File: src/rtl/arc4_pkg.sv
// arc4_pkg: shared ARC4 FSM state encoding, key geometry and key-byte selection
// contents: KEY_W/KEY_BYTES key geometry, t_arc4_state, key_byte(key, i) -> key byte for index i
package arc4_pkg;
    localparam int KEY_W     = 24;
    localparam int KEY_BYTES = 3;

    typedef enum logic [4:0] {
        IDLE, INIT,
        RD_I, WAIT_I, RD_J, WAIT_J, WR_I, WR_J,
        LEN,
        P_RD_I, P_WAIT_I, P_RD_J, P_WAIT_J, P_WR_I, P_WR_J, P_RD_P, P_WAIT_P, P_CT,
        FIN
    } t_arc4_state;

    // MSB byte of the key is used for i%3 == 0
    function automatic logic [7:0] key_byte(input logic [KEY_W-1:0] key, input logic [7:0] i);
        logic [7:0] m;
        m = i % 8'(KEY_BYTES);
        return key[KEY_W-1-8*int'(m) -: 8];
    endfunction
endpackage

File: src/rtl/arc4_encrypt.sv
// arc4_encrypt: ARC4 encryptor producing a length-prefixed ciphertext (ct[0]=len, ct[1..len]=data)
// ports: clk, rst (sync, active-high); en/rdy start handshake, key latched on accept;
//        s_addr/s_rddata/s_wrdata/s_wren drive an external 256x8 S RAM (1-cycle read latency);
//        pt_addr/pt_rddata read the plaintext (1-cycle latency); ct_addr/ct_wrdata/ct_wren write ciphertext
module arc4_encrypt
    import arc4_pkg::*;
#(
    parameter int LEN_W = 8
) (
    input  logic             clk,
    input  logic             rst,
    input  logic             en,
    output logic             rdy,
    input  logic [KEY_W-1:0] key,
    output logic [7:0]       s_addr,
    input  logic [7:0]       s_rddata,
    output logic [7:0]       s_wrdata,
    output logic             s_wren,
    output logic [LEN_W-1:0] pt_addr,
    input  logic [7:0]       pt_rddata,
    output logic [LEN_W-1:0] ct_addr,
    output logic [7:0]       ct_wrdata,
    output logic             ct_wren
);
    t_arc4_state      state_q, state_d;
    logic [7:0]       i_q, i_d, j_q, j_d, si_q, si_d, sj_q, sj_d;
    logic [LEN_W-1:0] len_q, len_d, k_q, k_d;
    logic [KEY_W-1:0] key_q, key_d;
    logic             rdy_q, rdy_d, s_wren_q, s_wren_d, ct_wren_q, ct_wren_d;
    logic [7:0]       s_addr_q, s_addr_d, s_wrdata_q, s_wrdata_d, ct_wrdata_q, ct_wrdata_d;
    logic [LEN_W-1:0] pt_addr_q, pt_addr_d, ct_addr_q, ct_addr_d;

    // Outputs are registered: a write decided in state X appears on the bus during the next state.
    always_comb begin
        state_d     = state_q;
        i_d         = i_q;
        j_d         = j_q;
        si_d        = si_q;
        sj_d        = sj_q;
        len_d       = len_q;
        k_d         = k_q;
        key_d       = key_q;
        rdy_d       = rdy_q;
        s_addr_d    = s_addr_q;
        s_wrdata_d  = s_wrdata_q;
        pt_addr_d   = pt_addr_q;
        ct_addr_d   = ct_addr_q;
        ct_wrdata_d = ct_wrdata_q;
        s_wren_d    = 1'b0;
        ct_wren_d   = 1'b0;
        case (state_q)
            IDLE: if (en) begin
                key_d     = key;
                rdy_d     = 1'b0;
                i_d       = 8'd0;
                j_d       = 8'd0;
                pt_addr_d = '0;  // pt[0] is then stable by the time LEN samples it
                state_d   = INIT;
            end
            INIT: begin
                s_addr_d   = i_q;
                s_wrdata_d = i_q;
                s_wren_d   = 1'b1;
                i_d        = i_q + 8'd1;
                state_d    = (i_q == 8'hFF) ? RD_I : INIT;
            end
            RD_I: begin
                s_addr_d = i_q;
                state_d  = WAIT_I;
            end
            WAIT_I:   state_d = RD_J;
            RD_J: begin
                si_d     = s_rddata;
                j_d      = j_q + s_rddata + key_byte(key_q, i_q);
                s_addr_d = j_d;
                state_d  = WAIT_J;
            end
            WAIT_J:   state_d = WR_I;
            WR_I, P_WR_I: begin
                sj_d       = s_rddata;
                s_addr_d   = i_q;
                s_wrdata_d = s_rddata;
                s_wren_d   = 1'b1;
                state_d    = (state_q == WR_I) ? WR_J : P_WR_J;
            end
            WR_J: begin
                s_addr_d   = j_q;
                s_wrdata_d = si_q;
                s_wren_d   = 1'b1;
                i_d        = i_q + 8'd1;
                state_d    = (i_q == 8'hFF) ? LEN : RD_I;
            end
            LEN: begin
                len_d       = LEN_W'(pt_rddata);
                ct_addr_d   = '0;
                ct_wrdata_d = pt_rddata;
                ct_wren_d   = 1'b1;
                i_d         = 8'd0;
                j_d         = 8'd0;
                k_d         = LEN_W'(1);
                state_d     = (pt_rddata == 8'd0) ? FIN : P_RD_I;
            end
            P_RD_I: begin
                i_d       = i_q + 8'd1;
                s_addr_d  = i_q + 8'd1;
                pt_addr_d = k_q;  // pt[k] fetch overlaps the S reads
                state_d   = P_WAIT_I;
            end
            P_WAIT_I: state_d = P_RD_J;
            P_RD_J: begin
                si_d     = s_rddata;
                j_d      = j_q + s_rddata;
                s_addr_d = j_d;
                state_d  = P_WAIT_J;
            end
            P_WAIT_J: state_d = P_WR_I;
            P_WR_J: begin
                s_addr_d   = j_q;
                s_wrdata_d = si_q;
                s_wren_d   = 1'b1;
                state_d    = P_RD_P;
            end
            P_RD_P: begin
                s_addr_d = si_q + sj_q;
                state_d  = P_WAIT_P;
            end
            P_WAIT_P: state_d = P_CT;
            P_CT: begin
                ct_addr_d   = k_q;
                ct_wrdata_d = pt_rddata ^ s_rddata;
                ct_wren_d   = 1'b1;
                k_d         = k_q + LEN_W'(1);
                state_d     = (k_q == len_q) ? FIN : P_RD_I;
            end
            FIN: begin
                rdy_d   = 1'b1;
                state_d = IDLE;
            end
            default:  state_d = IDLE;
        endcase
    end

    always_ff @(posedge clk) begin
        if (rst) begin
            state_q     <= IDLE;
            i_q         <= '0;
            j_q         <= '0;
            si_q        <= '0;
            sj_q        <= '0;
            len_q       <= '0;
            k_q         <= '0;
            key_q       <= '0;
            rdy_q       <= 1'b1;
            s_addr_q    <= '0;
            s_wrdata_q  <= '0;
            s_wren_q    <= 1'b0;
            pt_addr_q   <= '0;
            ct_addr_q   <= '0;
            ct_wrdata_q <= '0;
            ct_wren_q   <= 1'b0;
        end else begin
            state_q     <= state_d;
            i_q         <= i_d;
            j_q         <= j_d;
            si_q        <= si_d;
            sj_q        <= sj_d;
            len_q       <= len_d;
            k_q         <= k_d;
            key_q       <= key_d;
            rdy_q       <= rdy_d;
            s_addr_q    <= s_addr_d;
            s_wrdata_q  <= s_wrdata_d;
            s_wren_q    <= s_wren_d;
            pt_addr_q   <= pt_addr_d;
            ct_addr_q   <= ct_addr_d;
            ct_wrdata_q <= ct_wrdata_d;
            ct_wren_q   <= ct_wren_d;
        end
    end

    assign rdy       = rdy_q;
    assign s_addr    = s_addr_q;
    assign s_wrdata  = s_wrdata_q;
    assign s_wren    = s_wren_q;
    assign pt_addr   = pt_addr_q;
    assign ct_addr   = ct_addr_q;
    assign ct_wrdata = ct_wrdata_q;
    assign ct_wren   = ct_wren_q;
endmodule
File: config.mk
export PLATFORM = asap7
export DESIGN_NAME = arc4_encrypt
export DESIGN_NICKNAME = d
export VERILOG_FILES = /design/src/rtl/arc4_pkg.sv /design/src/rtl/arc4_encrypt.sv
export SDC_FILE = /design/constraint.sdc
export NUM_CORES = 1
export LEC_CHECK = 0
export BUFFER_PORTS_ARGS = -buffer_cell BUFx4_ASAP7_75t_R
export CAP_MARGIN = 40
export CELL_PAD_IN_SITES_DETAIL_PLACEMENT = 2
export CELL_PAD_IN_SITES_GLOBAL_PLACEMENT = 2
export CORE_UTILIZATION = 35
export CORNER = TC
export DETAILED_ROUTE_END_ITERATION = 7
export PLACE_DENSITY = 0.79
export SETUP_SLACK_MARGIN = 30.0
export SLEW_MARGIN = 15
export SYNTH_ARGS = -nofsm -noshare
export SYNTH_HDL_FRONTEND = slang
export SYNTH_SLANG_ARGS = --single-unit
File: constraint.sdc
# times in ps, capacitances in fF
create_clock -name clk -period 580 [get_ports clk]
set_input_delay 87 -clock clk [delete_from_list [all_inputs] [get_ports clk]]
set_output_delay 87 -clock clk [all_outputs]
set_load 5 [all_outputs]
==> qor.yml <==
status:
  status: "finished, final reports clean"
grt:
  gr-total-overflow: 0
  first_global_vias: 8255
  grt.total_usage: 0.0923
  grt_pass1_wl_mm: 4.54
  grt_max_degree: 50
finish:
  final_layout_size_suffix_gt1_frac: 0.409
  syn_to_final_growth_pct: 18.3
  seq_area_um2: 35.0
  nets: 1042
  fin_util: 0.421
  fillers: 1922
  multi_input_area_um2: 66.3
  insertedDiodeCount: 0
yosys:
  synthDistinctLibCells: 46
  async_reset_ff_frac: 0
  synth_comb_area_leader: "compound AO/OA/AOI/OAI gates"
  synth_compound_area_frac: 0.308
  synth_xor_area_frac: 0.0421
  syn-cell-area_um2: 111
  yosysSeqAreaShare: 0.316
  syn_nets: 948
  yosys_register_bits: 120
  yosys.area.top_type: "DFFHQNx1"
  synthTopCellsByArea: "DFFHQNx1, OA211x2, NAND2x1"
  synth_adder_area_share: 0.0311
  synth_top_area_frac: 0.316
  syn_inst: 892
  synth_ff_type: "DFFHQNx1"
  avgSynthCellArea_um2: 0.124
  synthSimpleGateAreaFrac: 0.216
  ys.warnings.count: 1
setup_path:
  arrival_ps: 639
  worst-r2r-setup-slack_ps: 11
  cp.required_ps: 649
  cp_max_fo: 6
  critPathCaptureType: "register"
  cp-start-kind: "register"
  criticalPathCategory: "reg -> reg"
sta:
  fin_ws_ps: 10.7
  tightest_slew_ps: 232
  skew_ps: 6.53
  slew_headroom: 0.275
  rsz0062_at_grt: "yes"
  maxSlewViolCount: 0
  fmax_mhz: 1760
  finalSetupTns_ps: 0
  hold_viol: 0
  final.min_clock_period_ps: 569
  period_share: 0.982
  setup_viol: 0
placement:
  gp_congestion: 0.574
  place_ws_ps: -9.30
  place_hpwl_mm: 2.12
  port_buffers: 85
route:
  route.antenna.remaining_nets: 0
  wl_per_cell_um: 2.62
  dr.pass1.iters: 4
  num_vias: 8693
  drt_iter0_drc: 227
  wl_mm: 2.96
  vias_per_cell: 7.70
  drcViolationCount: 0
die:
  rows: 65
  coreArea_um2: 311
  dieArea_um2: 391
  start_util: 0.356
  dieHeight_um: 19.8
  die_x_um: 19.8
  ios: 86
clock_tree:
  clk_path_buf_depth: 2
  cts_buffers: 17
  htreeDepth: 4
  clkSlewWorstSetupHoldPaths_ps: 18
  root_buffer: "BUFx4"
  clock_sinks: 120
  cts_tree: "done"
  cts_hold_buf: 0
  clk_latency_ps: 86
run:
  drv_cap: 0
worst_hold_path:
  hold_class: "in -> reg"
pwr:
  total_power_mw: 0.897
  p_per_area_nw_per_um2: 6850
  p_leak_nw: 133
  ir_drop_v: 0.00250
==> worst max-delay path: stages (launching register included) <==
cell and delay (ps):
DFFHQNx1 67, BUFx3 32, XNOR2x2 40, AOI211x1 18, OA31x2 39, NAND2x2 17, BUFx6f 24, AO21x1 22
AO21x1 26, AO21x1 28, INVx1 15, FAx1 23, MAJx2 32, MAJx2 29, MAJx2 30, MAJx2 26
XOR2x2 39, AO21x1 19, AO32x1 24
==> cells by family after synthesis <==
group / Yosys count
AOI/OAI and AO/OA: 287
and+or+nand+nor: 264
buffers and inverters: 173
DFF: 120
xor gates and xnor gates: 29
adders and majority gates: 19
==> registers in the layout (all words and copies together) (netlist names) <==
signal and cells:
key_q 24, ct_addr 8, ct_wrdata 8, i_q 8
j_q 8, k_q 8, len_q 8, pt_addr 8
s_addr 8, s_wrdata 8, si_q 8, sj_q 8
state_q 5, ct_wren 1, rdy 1, s_wren 1
==> where the power goes <==
group | leakage [nW] | switching [mW] | internal [mW]
Combinational | 95.4 | 0.118 | 0.113
Sequential | 26.7 | 0.0141 | 0.273
Clock | 11.3 | 0.120 | 0.259
==> synth_stat cells, drive strengths merged (2+ instances only) <==
master,instances
XNOR2,22
NAND3,2
OR2,11
AND3,30
AO221,9
AND5,3
OR5,3
XOR2,7
OA21,46
AO32,5
INV,115
NOR2,39
AOI211,15
DFFHQN,120
BUF,58
AND4,8
MAJ,6
OA31,2
OA22,7
NAND2,70
AO22,5
OAI22,26
FA,13
OR4,6
OA222,2
AND2,44
OA211,82
OAI21,9
OR3,47
AOI21,18
AO21,56
==> metal layers <==
metal / wire (µm) / track usage / vias to the layer above / part of all wire
M6: 0 / 0 / 0 / 0
M5: 59 / 0.0147 / 0 / 0.020
M3: 1420 / 0.183 / 428 / 0.48
M1: - / - / 3271 / -
M4: 229 / 0.0274 / 57 / 0.077
M2: 1250 / 0.222 / 4937 / 0.42
M7: 0 / 0 / - / 0
==> cell usage in the layout (no fill, tap or decap), drive strengths merged, types with 18 or more instances in the layout <==
cell	n
BUF	160
DFFHQN	120
INV	120
OA211	82
NAND2	70
AO21	56
OR3	47
OA21	46
AND2	44
NOR2	39
AND3	30
OAI22	26
XNOR2	22
AOI21	18
==> metrics by stage <==
step           cells  hold slack, ps  area, µm²
2_1_floorplan    892            56.4        111
3_3_place_gp    1083            58.4        122
3_5_place_dp    1083            58.2        122
4_1_cts         1125            37.7        130
5_1_grt         1129            33.3        131
6_report        1129            39.3        131
==> path summary, 6_finish.rpt <==
check                                 start     endpoint  cells past startpoint
worst min register to register  s_wrdata[6]  s_wrdata[6]                      1
worst max register to register       i_q[5]    s_addr[6]                     18
worst max-delay path                 i_q[5]    s_addr[6]                     18
worst min-delay path                 key[4]     key_q[4]                      2
==> repair_timing <==
| action | 4_1_cts | 5_1_grt |
|---|---|---|
| setup buffers | 10 | 4 |
| pin swaps | 22 | 19 |
| endpoints found under the hold margin | 0 | 0 |
| setup endpoints to repair | 6 | 9 |
| gates resized for setup | 6 | 6 |
==> layout make-up <==
type	count	share of cell area
Multi-Input combinational cell	599	0.506
Sequential cell	120	0.267
Timing Repair Buffer	133	0.101
Clock buffer	27	0.0524
Inverter	115	0.0397
Tap cell	130	0.0289
Clock inverter	5	0.00390
(Power assumes the default switching activity.)
